**config.mk**
```make
export PLATFORM = ihp-sg13g2
export DESIGN_NAME = priority_arb_n_v
export DESIGN_NICKNAME = d
export VERILOG_FILES = /design/src/rtl/priority_arb_n_v_pkg.sv /design/src/rtl/priority_sel_n_v.sv /design/src/rtl/priority_arb_n_v.sv
export SDC_FILE = /design/constraint.sdc
export NUM_CORES = 1
export LEC_CHECK = 0
export BUFFER_PORTS_ARGS = -buffer_cell sg13g2_buf_2
export CAP_MARGIN = 30
export CORE_AREA = 17 17 80 83
export DETAILED_ROUTE_END_ITERATION = 10
export DIE_AREA = 0 0 97 100
export GPL_ROUTABILITY_DRIVEN = 0
export HOLD_SLACK_MARGIN = 0.08
export MAX_ROUTING_LAYER = Metal4
export PLACE_DENSITY = 0.51
export SLEW_MARGIN = 20
export SYNTH_ARGS = -nofsm -noshare
export SYNTH_HDL_FRONTEND = slang
export SYNTH_SLANG_ARGS = --single-unit
```
**constraint.sdc**
```tcl
create_clock -name i_clk -period 1.2 [get_ports i_clk]
set_input_delay 0.18 -clock i_clk [delete_from_list [all_inputs] [get_ports i_clk]]
set_output_delay 0.18 -clock i_clk [all_outputs]
set_load 0.02 [all_outputs]
```
**src/rtl/priority_arb_n_v_pkg.sv**
```systemverilog
// Shared constants for the N-way priority/round-robin arbiter: mode selectors and FSM states.
// Pure declarations, no logic; imported by the top and the selector.
package priority_arb_n_v_pkg;

  localparam int PRI_FIXED = 0;
  localparam int PRI_RR    = 1;

  typedef enum logic {
    ST_IDLE  = 1'b0,
    ST_GRANT = 1'b1
  } state_e;

endpackage

```
**src/rtl/priority_sel_n_v.sv**
```systemverilog
// Combinational N-to-W selector: first set bit searching downward from start, wrapping N-1 after 0.
// Zero latency; no flow control, pure function of req and start.
module priority_sel_n_v
  import priority_arb_n_v_pkg::*;
#(
  parameter int N = 8,
  parameter int W = $clog2(N)
) (
  input  logic [N-1:0] req,
  input  logic [W-1:0] start,
  output logic         hit,
  output logic [W-1:0] code
);

  int idx;

  // Rotated position j maps to original index (start + j + 1) mod N, so j = N-1 is start itself.
  // Scanning j upward and keeping the last hit priority-encodes the rotated vector and un-rotates it.
  always_comb begin
    hit  = 1'b0;
    code = '0;
    idx  = 0;
    for (int j = 0; j < N; j++) begin
      idx = int'(start) + j + 1;
      if (idx >= N) idx = idx - N;
      if (req[idx]) begin
        hit  = 1'b1;
        code = W'(idx);
      end
    end
  end

endmodule

```
**src/rtl/priority_arb_n_v.sv**
```systemverilog
// Registered N-way arbiter: one grant per cycle, 1-cycle request-to-valid latency.
// Grant is held frozen until i_ack; requests arriving meanwhile wait, no preemption.
module priority_arb_n_v
  import priority_arb_n_v_pkg::*;
#(
  parameter int N       = 8,
  parameter int W       = $clog2(N),
  parameter int RR_MODE = PRI_FIXED
) (
  input  logic         i_clk,
  input  logic         i_rst_n,
  input  logic [N-1:0] i_req,
  input  logic         i_ack,
  output logic         o_valid,
  output logic [W-1:0] o_code,
  output logic [N-1:0] o_grant,
  output logic         o_none
);

  state_e         state_q, state_d;
  logic [W-1:0]   ptr_q, ptr_d;
  logic [W-1:0]   code_q, code_d;
  logic [N-1:0]   grant_q, grant_d;
  logic           none_q, none_d;
  logic           ack_go;
  logic           sel_hit;
  logic [W-1:0]   sel_code;
  logic [W-1:0]   start;

  assign ack_go = (state_q == ST_GRANT) && i_ack;

  // The pointer moves on the ack edge and the re-evaluation in that same edge already sees it.
  assign ptr_d = ((RR_MODE == PRI_RR) && ack_go) ? code_q : ptr_q;

  always_comb begin
    start = W'(N - 1);
    if ((RR_MODE == PRI_RR) && (ptr_d != '0)) start = ptr_d - W'(1);
  end

  priority_sel_n_v #(
    .N (N),
    .W (W)
  ) u_sel (
    .req   (i_req),
    .start (start),
    .hit   (sel_hit),
    .code  (sel_code)
  );

  always_comb begin
    state_d = state_q;
    code_d  = code_q;
    grant_d = grant_q;
    none_d  = none_q;
    if ((state_q == ST_IDLE) || ack_go) begin
      none_d  = ~|i_req;
      grant_d = '0;
      if (sel_hit) begin
        state_d           = ST_GRANT;
        code_d            = sel_code;
        grant_d[sel_code] = 1'b1;
      end else begin
        state_d = ST_IDLE;
      end
    end
  end

  always_ff @(posedge i_clk or negedge i_rst_n) begin
    if (!i_rst_n) begin
      state_q <= ST_IDLE;
      ptr_q   <= '0;
      code_q  <= '0;
      grant_q <= '0;
      none_q  <= 1'b1;
    end else begin
      state_q <= state_d;
      ptr_q   <= ptr_d;
      code_q  <= code_d;
      grant_q <= grant_d;
      none_q  <= none_d;
    end
  end

  assign o_valid = (state_q == ST_GRANT);
  assign o_code  = code_q;
  assign o_grant = grant_q;
  assign o_none  = none_q;

endmodule
```
==> key figures, run 1 <==
Clocking
  – Post-CTS Repair Setup Buffers: 0
  – Clock latency on the worst-skew pair: 0.17 ns
  – Clock sink count: 13
  – CTS resizes: 0
  – CTS clock-pin slew for the worst setup and hold paths: about 0.080 ns
  – Max clock buf depth: 2
  – CTS tree: built
  – Cts-stage hold buffer count: 0
  – Inserted Clock Buffers: 3
  – CTS HTree Levels: 1
  – Clk root buf: buf_2

Setup path
  – Crit path depth: 3
  – Buf/Inv on CP: 1
  – CP Capture Type: flop
  – Crit-path cells: nor2b_1 > buf_8 > mux2_1
  – Crit-path max cell delay: between 0.3 and 0.4 ns
  – FF-to-FF path depth: 3
  – Critical path startpoint category: flop
  – Crit path max fanout: 7
  – Worst path arrival time: ~1.0 ns
  – CP top delay family: simple AND/OR/NAND/NOR gates
  – CP Class: flop to flop
  – Worst path required time: ~1.3 ns
  – Slowest-stage cell, CP: nor2b_1

Layout
  – Nets@finish: a little under 100
  – Fin util: around 36%
  – Design area: around 1400 µm²
  – Area delta synth->final: 23.7%
  – Share of layout cells above drive strength 1: 37.9%
  – Fillers: approximately 250
  – N_diodes: 0

Logic synthesis
  – Post-Syn Area: between 1000 and 1500 µm²
  – Syn. warnings: 1
  – Netlist cell types: 22
  – Synthesized flop and latch total: 13
  – Post-synthesis sequential area ratio: a little under three fifths
  – Leading area contributor after synthesis: dfrbpq_1
  – Mapped Nets: 70
  – Synth Instances: 59
  – Synth area leaders: dfrbpq_1 (57%), o21ai_1 (6.5%), mux2_1 (4.9%), nor4_2 (3.9%), inv_1 (3.4%)
  – Synth top area share: approximately 57%
  – Syn avg cell area: approximately 19 µm²

STA
  – Tmin final: between 0.9 and 1 ns
  – Least-Margin Pin Slew: about 0.34 ns
  – Setup tns final: 0 ns
  – Crit share post-route: between 80% and 90%
  – FMAX: approximately 1.0 GHz
  – Max-fanout violation count: 0
  – Min setup slack post-route: about 0.23 ns
  – RSZ-0062 raised after global routing: false
  – Final number of hold-violating endpoints: 0
  – Final setup violation count: 0
  – Final Max Slew Viols: 0
  – Final Skew: about 0.0027 ns
  – Hold_ws: 0.198 ns
  – Max transition margin: approximately 86%

Placement
  – Dpl cell area: about 1300 µm²
  – Dpl hpwl: 1790 µm
  – Port bufs: 23
  – DP Worst Slack: approximately 0.20 ns

Status
  – Status: complete, no violations

Global routing
  – Total GRT Usage: under 10%
  – Pin count of the biggest net entering global routing: 8
  – Via count of the first global-routing pass: 528
  – Initial antenna violation count: 0
  – First-pass GRT wire length: around 3400 µm
  – GRT overflow: 0

Worst hold path
  – Hold path depth: 3
  – Hold WC Path Type: input pin to flop

Die
  – IO Count: 24
  – Core area: ~3800 µm²
  – Rows: 16
  – Initial cell density of the core: 29.4%
  – Chip height: approximately 100 µm
  – Number of tapcells: 0
  – Die Wd: between 90 and 100 µm
  – Die Area: just under 10000 µm²

Route
  – Routed WL: 2140 µm
  – Antenna Violating Nets Remaining: 0
  – Drt pass-1 iters: 2
  – Via count: between 400 and 500
  – Vias per cell: around 5.5
  – Post-route DRC violation count: 0
  – WL per Instance: 24.6 µm
  – Starting DRT DRC Count: 25

Power and ir drop
  – Maximum vdd drop: around 1.8 mV
  – Static leakage: 156 nW
  – Pwr Density: between 500 and 600 nW/µm²

Job
  – Max capacitance violation total: 0
==> worst reg2reg max path: stages, from the launching register on <==
cell and delay (ns):
dfrbpq_1 0.22, nor2b_1 0.32, buf_8 0.17, mux2_1 0.16
==> routing by layer <==
layer   global-route usage [%]  vias up  wire (µm)
Metal1                       -      270          -
Metal3                    4.86        4        862
Metal4                       0        0         25
Metal2                    9.32      208       1250
Metal5                       -        -          0
==> final cells by class <==
type | count | area (µm²) | share of cell area [%]
clock buffers | 3 | 27.2 | 1.98
clock inverters | 1 | 5.44 | 0.397
inverters | 7 | 38.1 | 2.78
multi-input cells | 38 | 425 | 31.0
flip-flops and latches | 13 | 637 | 46.4
repair buffers | 25 | 240 | 17.5
==> kinds of logic (layout without fill, tap and decap cells) <==
family                 after synthesis  after routing  share of synthesized area (%)
and+or+nand+nor                     20             20                           19.6
AOI/OAI and AO/OA                   15             15                           13.7
DFF                                 13             13                           57.5
buffers and inverters                8             36                           4.26
muxes                                3              3                           4.91
==> layout by cell type (no fill, tap or decap) <==
cell type  instances
buf_1              1
nand4_1            1
a22oi_1            2
and3_1             1
nor2_1             2
nand2b_2           1
nor4_2             2
dfrbpq_1          13
or2_1              1
a21oi_2            1
inv_1              8
and2_1             2
buf_8              1
nand3_1            2
a21oi_1            2
mux2_1             3
or2_2              2
nand2_1            2
nor3_1             2
buf_2             26
o21ai_1            8
nor2b_1            1
a21o_1             2
nand3b_1           1
==> cells in the mapped netlist, drive strengths merged <==
| cell type | instances |
|---|---|
| nand4 | 1 |
| o21ai | 8 |
| dfrbpq | 13 |
| and2 | 2 |
| a21oi | 3 |
| inv | 7 |
| nand2b | 1 |
| nor3 | 2 |
| mux2 | 3 |
| nand3 | 2 |
| or2 | 3 |
| a22oi | 2 |
| nor4 | 2 |
| nor2 | 2 |
| nor2b | 1 |
| nand3b | 1 |
| and3 | 1 |
| nand2 | 2 |
| buf | 1 |
| a21o | 2 |
==> flip-flops by register name (all words and copies together), names as in the netlist <==
signal / flops
o_grant: 8
o_code: 3
o_none: 1
o_valid: 1
==> power breakdown <==
group          internal, mW  switching [mW]
clock                0.0528          0.0872
sequential            0.586         0.00594
combinational        0.0391          0.0488
total                 0.678           0.142
==> metrics by stage <==
step / power [mW] / cells
6_report: 0.820 / 87
3_5_place_dp: 0.694 / 83
2_1_floorplan: 0.645 / 59
5_1_grt: 0.854 / 87
4_1_cts: 0.830 / 87
3_3_place_gp: 0.694 / 83
==> worst paths after layout <==
| path | to | slack (ns) | startpoint |
|---|---|---|---|
| worst max-delay path | o_grant[7] | 0.23 | o_valid |
| min in group asynchronous | o_grant[0] | 0.24 | i_rst_n |
| max in group asynchronous | o_grant[7] | 0.69 | i_rst_n |
| worst min register to register | o_grant[4] | 0.30 | o_grant[4] |
| worst max register to register | o_grant[7] | 0.23 | o_valid |
| worst min-delay path | o_grant[3] | 0.20 | i_req[3] |
(Power assumes the default switching activity.)
==> run 2, diff against run 1 <==
--- a/config.mk
+++ b/config.mk
@@ -5,6 +5,7 @@
 export SDC_FILE = /design/constraint.sdc
 export NUM_CORES = 1
 export LEC_CHECK = 0
+export ABC_AREA = 1
 export BUFFER_PORTS_ARGS = -buffer_cell sg13g2_buf_2
 export CAP_MARGIN = 30
 export CORE_AREA = 17 17 80 83
@@ -13,7 +14,7 @@
 export GPL_ROUTABILITY_DRIVEN = 0
 export HOLD_SLACK_MARGIN = 0.08
 export MAX_ROUTING_LAYER = Metal4
-export PLACE_DENSITY = 0.51
+export PLACE_DENSITY = 0.55
 export SLEW_MARGIN = 20
 export SYNTH_ARGS = -nofsm -noshare
 export SYNTH_HDL_FRONTEND = slang
==> constraint.sdc (replaced) <==
create_clock -name i_clk -period 0.8 [get_ports i_clk]
set_input_delay 0.12 -clock i_clk [delete_from_list [all_inputs] [get_ports i_clk]]
set_output_delay 0.12 -clock i_clk [all_outputs]
set_load 0.02 [all_outputs]
==> key figures, run 2 <==
Status
  – Status: complete, no violations

STA
  – Crit share post-route: 95.0% (+14 points)
  – Max transition margin: 95.0% (+8.5 points)
  – Final number of hold-violating endpoints: 0 (unchanged)
  – Final Max Slew Viols: 0 (unchanged)
  – Tmin final: 0.760 ns (-0.214 ns)
  – Max-fanout violation count: 0 (unchanged)
  – Setup tns final: 0 ns (unchanged)
  – Final setup violation count: 0 (unchanged)
  – Least-Margin Pin Slew: 0.126 ns (-0.213 ns)
  – RSZ-0062 raised after global routing: true
  – Final Skew: 0.00776 ns (+0.00502 ns)
  – FMAX: 1.32 GHz (+28%)

Die
  – Die Wd: 97 µm (unchanged)
  – Number of tapcells: 0 (unchanged)
  – Chip height: 100 µm (unchanged)
  – Initial cell density of the core: 30.8% (+1.4 points)
  – IO Count: 24 (unchanged)
  – Rows: 16 (unchanged)
  – Die Area: 9700 µm² (unchanged)
  – Core area: 3770 µm² (unchanged)

Route
  – Antenna Violating Nets Remaining: 0 (unchanged)
  – Routed WL: 2230 µm (+4.0%)
  – Vias per cell: 5.07 (-8.5%)
  – Via count: 578 (+20%)
  – Starting DRT DRC Count: 9 (-64%)
  – Drt pass-1 iters: 2 (unchanged)
  – Post-route DRC violation count: 0 (unchanged)
  – WL per Instance: 19.5 µm (-21%)

Placement
  – Dpl cell area: 1420 µm² (+5.7%)
  – # placed instances: 107 (+29%)
  – Port bufs: 23 (unchanged)
  – Dpl hpwl: 1850 µm (+3.6%)

Setup path
  – Slack of the worst reg-to-reg path: 0.04 ns (-0.19 ns)
  – Reg2reg start: o_valid
  – Crit. Startpoint: o_valid
  – FF-to-FF path depth: 6 (+3)
  – Critical path startpoint category: flop
  – Crit-path max cell delay: 0.20 ns (-0.12 ns)
  – Worst path arrival time: 0.80 ns (-0.24 ns)
  – CP Class: flop to flop
  – R2R Path End: o_grant[5]
  – Worst path required time: 0.84 ns (-0.42 ns)
  – Crit path max fanout: 5 (-2)
  – Crit path depth: 6 (+3)
  – Slowest-stage cell, CP: dfrbpq_1
  – CP Capture Type: flop
  – Buf/Inv on CP: 3 (+2)
  – Crit-path cells: nor2b_2 > buf_8 > inv_8 > nand2_2 > buf_1 > o21ai_1
  – CP top delay family: flip-flops
  – Critical path endpoint: o_grant[5]

Global routing
  – Initial antenna violation count: 0 (unchanged)
  – Pin count of the biggest net entering global routing: 9 (+1)
  – Via count of the first global-routing pass: 641 (+21%)
  – First-pass GRT wire length: 3590 µm (+5.5%)
  – GRT overflow: 0 (unchanged)
  – Total GRT Usage: 4.93% (+0.19 points)

Logic synthesis
  – Syn. warnings: 1 (unchanged)
  – Leading area contributor after synthesis: dfrbpq_1
  – Post-synthesis sequential area ratio: 54.8% (-2.7 points)
  – Synth Instances: 79 (+34%)
  – Dominant register cell in the synthesized netlist: dfrbpq_1
  – Synthesized flop and latch total: 13 (unchanged)
  – Mapped Nets: 90 (+29%)
  – Synth area leaders: dfrbpq_1 (55%), nand2_1 (17%), nor2_1 (4.4%), inv_1 (4.2%), o21ai_1 (3.9%)
  – Count leader, synth: nand2_1
  – Syn avg cell area: 14.7 µm² (-22%)
  – Synth top area share: 54.8% (-2.7 points)
  – Post-Syn Area: 1160 µm² (+4.9%)
  – Top cells by count, synth: nand2_1 (28), dfrbpq_1 (13), inv_1 (9)
  – Netlist cell types: 18 (-18%)

Clocking
  – Max clock buf depth: 2 (unchanged)
  – CTS HTree Levels: 1 (unchanged)
  – Inserted Clock Buffers: 3 (unchanged)
  – CTS clock-pin slew for the worst setup and hold paths: 0.08 ns (about the same)
  – CTS tree: built
  – Clock sink count: 13 (unchanged)
  – Clk root buf: buf_2
  – Clock latency on the worst-skew pair: 0.17 ns (about the same)

Layout
  – N_diodes: 0 (unchanged)
  – Fin cells: 114 (+31%)
  – Share of layout cells above drive strength 1: 36.0% (-2.0 points)
  – Nets@finish: 126 (+27%)
  – Fillers: 256 (+2.0%)
  – Max FFs per register: 8 (unchanged)
  – Most frequent cells in the layout: nand2_1 (27), buf_2 (27), dfrbpq_1 (13)
  – Area delta synth->final: 30.6%
  – Design area: 1520 µm² (+11%)

Worst hold path
  – Min-delay src: i_req[5]
  – Hold path depth: 3 (unchanged)
  – Hold WC Path Type: input pin to flop

Power and ir drop
  – Pwr Density: 824 nW/µm² (+38%)
  – Design Power: 1.25 mW (+52%)
  – Static leakage: 146 nW (-6.2%)
  – Maximum vdd drop: 2.43 mV (+35%)

Job
  – Max capacitance violation total: 0 (unchanged)
## run 2: cell types whose count changed after synthesis, sizes merged, moves of 3 or more
cell   before  now
inv         7   10
or2         3    0
a21oi       3    0
o21ai       8    5
mux2        3    0
nand2       2   30
nor2        2    9
## run 2: logic make-up after synthesis
group,after synthesis,synth area share (%)
AO/OA/AOI/OAI,7,5.93
buffers and inverters,11,5.62
flip-flops,13,54.8
AND/OR/NAND/NOR,48,33.7
## run 2: layer usage
| layer | up-vias | track usage, % | wire, µm |
|---|---|---|---|
| Metal3 | 2 | 6.27 | 1180 |
| Metal1 | 327 | - | - |
| Metal5 | - | - | 0 |
| Metal4 | 0 | 0 | 9 |
| Metal2 | 249 | 7.99 | 1040 |
## run 2: worst min path at each step
stage                 endpoint  slack, ns
detailed placement   o_code[0]       0.28
floorplan            o_code[0]       0.22
CTS                 o_grant[5]       0.16
finish              o_grant[5]       0.16
global route        o_grant[5]       0.16
global placement     o_code[2]       0.28
## run 2: where the power goes
group / internal (mW) / total [mW] / switching, mW
clock network: 0.0792 / 0.209 / 0.129
logic: 0.0644 / 0.150 / 0.0855
registers: 0.883 / 0.892 / 0.00884
## run 2: final cells by class
type                    count  area (µm²)  share of cell area (%)
clock buffers               3        27.2                    1.79
clock inverters             1        5.44                   0.358
inverters                  10        67.1                    4.42
multi-input cells          55         475                    31.3
flip-flops and latches     13         637                    41.9
repair buffers             32         307                    20.2
## run 2: timing repair
action | CTS | global route
resized for setup | 0 | 8
hold buffers | 0 | 0
setup buffers | 0 | 3
endpoints found under the setup margin | 0 | 7
## run 2: through the flow
| stage | hold slack [ns] | utilization (%) | worst slack (ns) |
|---|---|---|---|
| 2_1_floorplan | 0.217 | - | 0.0577 |
| 3_3_place_gp | 0.279 | 37.5 | 0.0413 |
| 3_5_place_dp | 0.282 | 37.5 | 0.0188 |
| 4_1_cts | 0.157 | 38.4 | 0.0295 |
| 5_1_grt | 0.157 | 40.2 | -0.0132 |
| 6_report | 0.163 | 40.2 | 0.0402 |
## run 2: worst reg2reg max path: cells and delay by family (launching register included)
kind	cells	stage delay [ns]
flops	1	0.20
compound gates	1	0.08
buf+inv	3	0.20
simple gates	2	0.15
==> run 3, diff against run 2 <==
--- a/config.mk
+++ b/config.mk
@@ -8,14 +8,15 @@
 export ABC_AREA = 1
 export BUFFER_PORTS_ARGS = -buffer_cell sg13g2_buf_2
 export CAP_MARGIN = 30
-export CORE_AREA = 17 17 80 83
+export CORE_MARGIN = 17
+export CORE_UTILIZATION = 52
 export DETAILED_ROUTE_END_ITERATION = 10
-export DIE_AREA = 0 0 97 100
 export GPL_ROUTABILITY_DRIVEN = 0
 export HOLD_SLACK_MARGIN = 0.08
 export MAX_ROUTING_LAYER = Metal4
-export PLACE_DENSITY = 0.55
+export PLACE_DENSITY = 0.79
 export SLEW_MARGIN = 20
 export SYNTH_ARGS = -nofsm -noshare
 export SYNTH_HDL_FRONTEND = slang
+export SYNTH_HIERARCHICAL = 1
 export SYNTH_SLANG_ARGS = --single-unit
==> key figures, run 3 <==
Status
  – Status: finished with violations
  – Violated checks: negative setup slack

Route
  – Vias per cell: 5.19 (+2.4%)
  – Routed WL: 5250 µm (+140%)
  – WL per Instance: 17.3 µm (-11%)
  – Antenna Violating Nets Remaining: 0 (unchanged)
  – Drt pass-1 iters: 4 (+2)
  – Post-route DRC violation count: 0 (unchanged)
  – Via count: 1579 (+170%)
  – Starting DRT DRC Count: 111 (+102)

Die
  – Chip height: 99.8 µm (-0.25%)
  – Rows: 16 (unchanged)
  – Die Area: 9950 µm² (+2.6%)
  – Die Wd: 99.8 µm (+2.8%)
  – Core area: 3950 µm² (+4.6%)
  – Initial cell density of the core: 56.9% (+26 points)
  – IO Count: 24 (unchanged)
  – Number of tapcells: 0 (unchanged)

Clocking
  – CTS clock-pin slew for the worst setup and hold paths: 0.08 ns (about the same)
  – Cts-stage hold buffer count: 0 (unchanged)
  – Clock latency on the worst-skew pair: 0.18 ns (about the same)
  – Inserted Clock Buffers: 3 (unchanged)
  – CTS HTree Levels: 1 (unchanged)
  – Max clock buf depth: 2 (unchanged)
  – CTS tree: built
  – Clk root buf: buf_2
  – Clock sink count: 13 (unchanged)

STA
  – Tmin final: 1.10 ns (+0.338 ns)
  – RSZ-0062 raised after global routing: true
  – Max transition margin: 94.2% (-0.73 points)
  – Max-fanout violation count: 0 (unchanged)
  – Final setup violation count: 12 (+12)
  – FMAX: 0.911 GHz (-31%)
  – Min setup slack post-route: -0.298 ns (-0.338 ns)
  – Hold_ws: 0.174 ns (+0.0103 ns)
  – Final Max Slew Viols: 0 (unchanged)
  – Final Skew: 0.00786 ns (+0.000107 ns)
  – Crit share post-route: 137% (+42 points)
  – Least-Margin Pin Slew: 0.145 ns (+0.0183 ns)
  – Final number of hold-violating endpoints: 0 (unchanged)

Logic synthesis
  – Post-synthesis simple-gate area fraction: 50.8% (+17 points)
  – Netlist cell types: 22 (+4)
  – Synth Instances: 207 (+160%)
  – Count leader, synth: nand2_1
  – Post-synthesis sequential area ratio: 28.3% (-26 points)
  – Dominant register cell in the synthesized netlist: dfrbpq_1
  – XOR/XNOR Fraction of Synth Area: 3.87% (+3.9 points)
  – Synthesized flop and latch total: 13 (unchanged)
  – Post-Syn Area: 2250 µm² (+93%)
  – Leading area contributor after synthesis: dfrbpq_1
  – Compound-Gate Fraction of Synth Area: 7.10% (+1.2 points)
  – Syn avg cell area: 10.9 µm² (-26%)
  – Synth area leaders: dfrbpq_1 (28%), nand2_1 (27%), nor2_1 (7.4%), nand3_1 (6.9%), inv_1 (3.9%)
  – Syn. warnings: 4 (+3)
  – Main combinational cell family by area after synthesis: simple AND/OR/NAND/NOR gates
  – Top cells by count, synth: nand2_1 (85), nor2_1 (23), nand3_1 (17)
  – Mux contribution to synthesized area: 0% (unchanged)
  – Synth top area share: 28.3% (-26 points)

Layout
  – N_diodes: 0 (unchanged)
  – Fillers: 180 (-30%)
  – Commonest non-fill, non-tap cell in the layout: nand2_1
  – Most frequent cells in the layout: nand2_1 (63), buf_1 (56), buf_2 (26)
  – Share of layout cells above drive strength 1: 27.3% (-8.7 points)
  – Nets@finish: 316 (+150%)
  – Area delta synth->final: 43.0%
  – Fin cells: 304 (+170%)
  – Max FFs per register: 8 (unchanged)

Power and ir drop
  – Maximum vdd drop: 6.87 mV (+180%)
  – Static leakage: 68.4 nW (-53%)
  – Pwr Density: 657 nW/µm² (-20%)

Placement
  – Port bufs: 23 (unchanged)
  – Dpl hpwl: 3800 µm (+100%)
  – # placed instances: 285 (+170%)

Setup path
  – Worst path required time: 0.86 ns (+0.02 ns)
  – Worst path arrival time: 1.16 ns (+0.36 ns)
  – Reg2reg start: o_valid
  – FF-to-FF path depth: 6 (unchanged)
  – Crit. Startpoint: i_req[2]
  – Crit path max fanout: 4 (-1)
  – CP Capture Type: flop
  – CP Class: input pin to flop
  – Critical path startpoint category: input pin

Global routing
  – Pin count of the biggest net entering global routing: 11 (+2)
  – Via count of the first global-routing pass: 1532 (+140%)
  – GRT overflow: 0 (unchanged)
  – Total GRT Usage: 10.6% (+5.6 points)
  – Initial antenna violation count: 0 (unchanged)
  – First-pass GRT wire length: 8590 µm (+140%)

Worst hold path
  – Hold WC Path Type: input pin to async pin

Job
  – Max capacitance violation total: 0 (unchanged)
## run 3: cell count changes after synthesis, sizes merged, moves of 2 or more
cell / previous run / this run
a21oi: 0 / 9
inv: 10 / 23
nand2: 30 / 88
nand2b: 1 / 3
nand3: 2 / 17
nor2: 9 / 29
nor2b: 2 / 5
nor3: 3 / 0
o21ai: 5 / 8
xnor2: 0 / 5
## run 3: power by group
| group | internal [mW] | total (mW) | switching (mW) |
|---|---|---|---|
| clock network | 0.0792 | 0.210 | 0.130 |
| registers | 0.988 | 1.02 | 0.0303 |
| logic | 0.378 | 0.886 | 0.508 |
| total | 1.45 | 2.11 | 0.668 |
## run 3: cells by family after synthesis
group | after synthesis
DFF | 13
and+or+nand+nor | 145
other | 1
buffers and inverters | 25
AOI/OAI and AO/OA | 17
xor gates and xnor gates | 6
## run 3: cell type report
| cell class | instances | area (µm²) | area share (%) |
|---|---|---|---|
| inverters | 23 | 167 | 5.19 |
| tie cells | 12 | 87.1 | 2.71 |
| clock inverters | 1 | 5.44 | 0.169 |
| repair buffers | 84 | 789 | 24.5 |
| multi-input cells | 168 | 1500 | 46.7 |
| flip-flops and latches | 13 | 637 | 19.8 |
| clock buffers | 3 | 27.2 | 0.847 |
## run 3: through the flow
stage	setup slack [ns]	setup TNS, ns	cell area, µm²	power, mW	util [%]
floorplan	-0.285	-2.70	2370	1.50	-
global placement	-0.446	-4.63	2850	1.74	72.2
detailed placement	-0.459	-4.93	2850	1.75	72.2
CTS	-0.228	-2.31	3120	2.04	79.1
global route	-0.392	-3.92	3220	2.24	81.4
finish	-0.298	-2.86	3220	2.11	81.4
## run 3: path summary, 6_finish.rpt
kind	end	slack [ns]
setup / recovery	o_grant[1]	-0.30
hold / removal	o_grant[3]	0.17
setup reg to reg	o_grant[1]	0.03
hold reg to reg	o_grant[6]	0.30
max in group asynchronous	o_grant[6]	0.45
min in group i_clk	o_valid	0.26
## run 3: worst max-delay path, cell delays in order
cell and delay [ns]:
buf_16 0.06, nand2b_1 0.09, nand2_2 0.05, nand2_2 0.05, nand3_1 0.06, nand2_2 0.08, inv_2 0.05, a21oi_2 0.06
o21ai_1 0.11, nand2_1 0.06, nand2_1 0.05, nand2_2 0.05, nand2_2 0.04, nor2b_2 0.13, nand2_1 0.07, nand2_1 0.04
## run 3: repair_timing
| item | 4_1_cts | 5_1_grt |
|---|---|---|
| gates resized for setup | 22 | 12 |
| endpoints found under the setup margin | 12 | 12 |
| pin swaps | 17 | 17 |
| setup buffers | 15 | 5 |
## run 3: per-layer routing
| layer | vias up | GRT usage [%] | wire length (µm) |
|---|---|---|---|
| Metal5 | - | - | 0 |
| Metal4 | 0 | 0 | 241 |
| Metal3 | 52 | 12.0 | 2320 |
| Metal2 | 698 | 19.2 | 2690 |
| Metal1 | 829 | - | - |
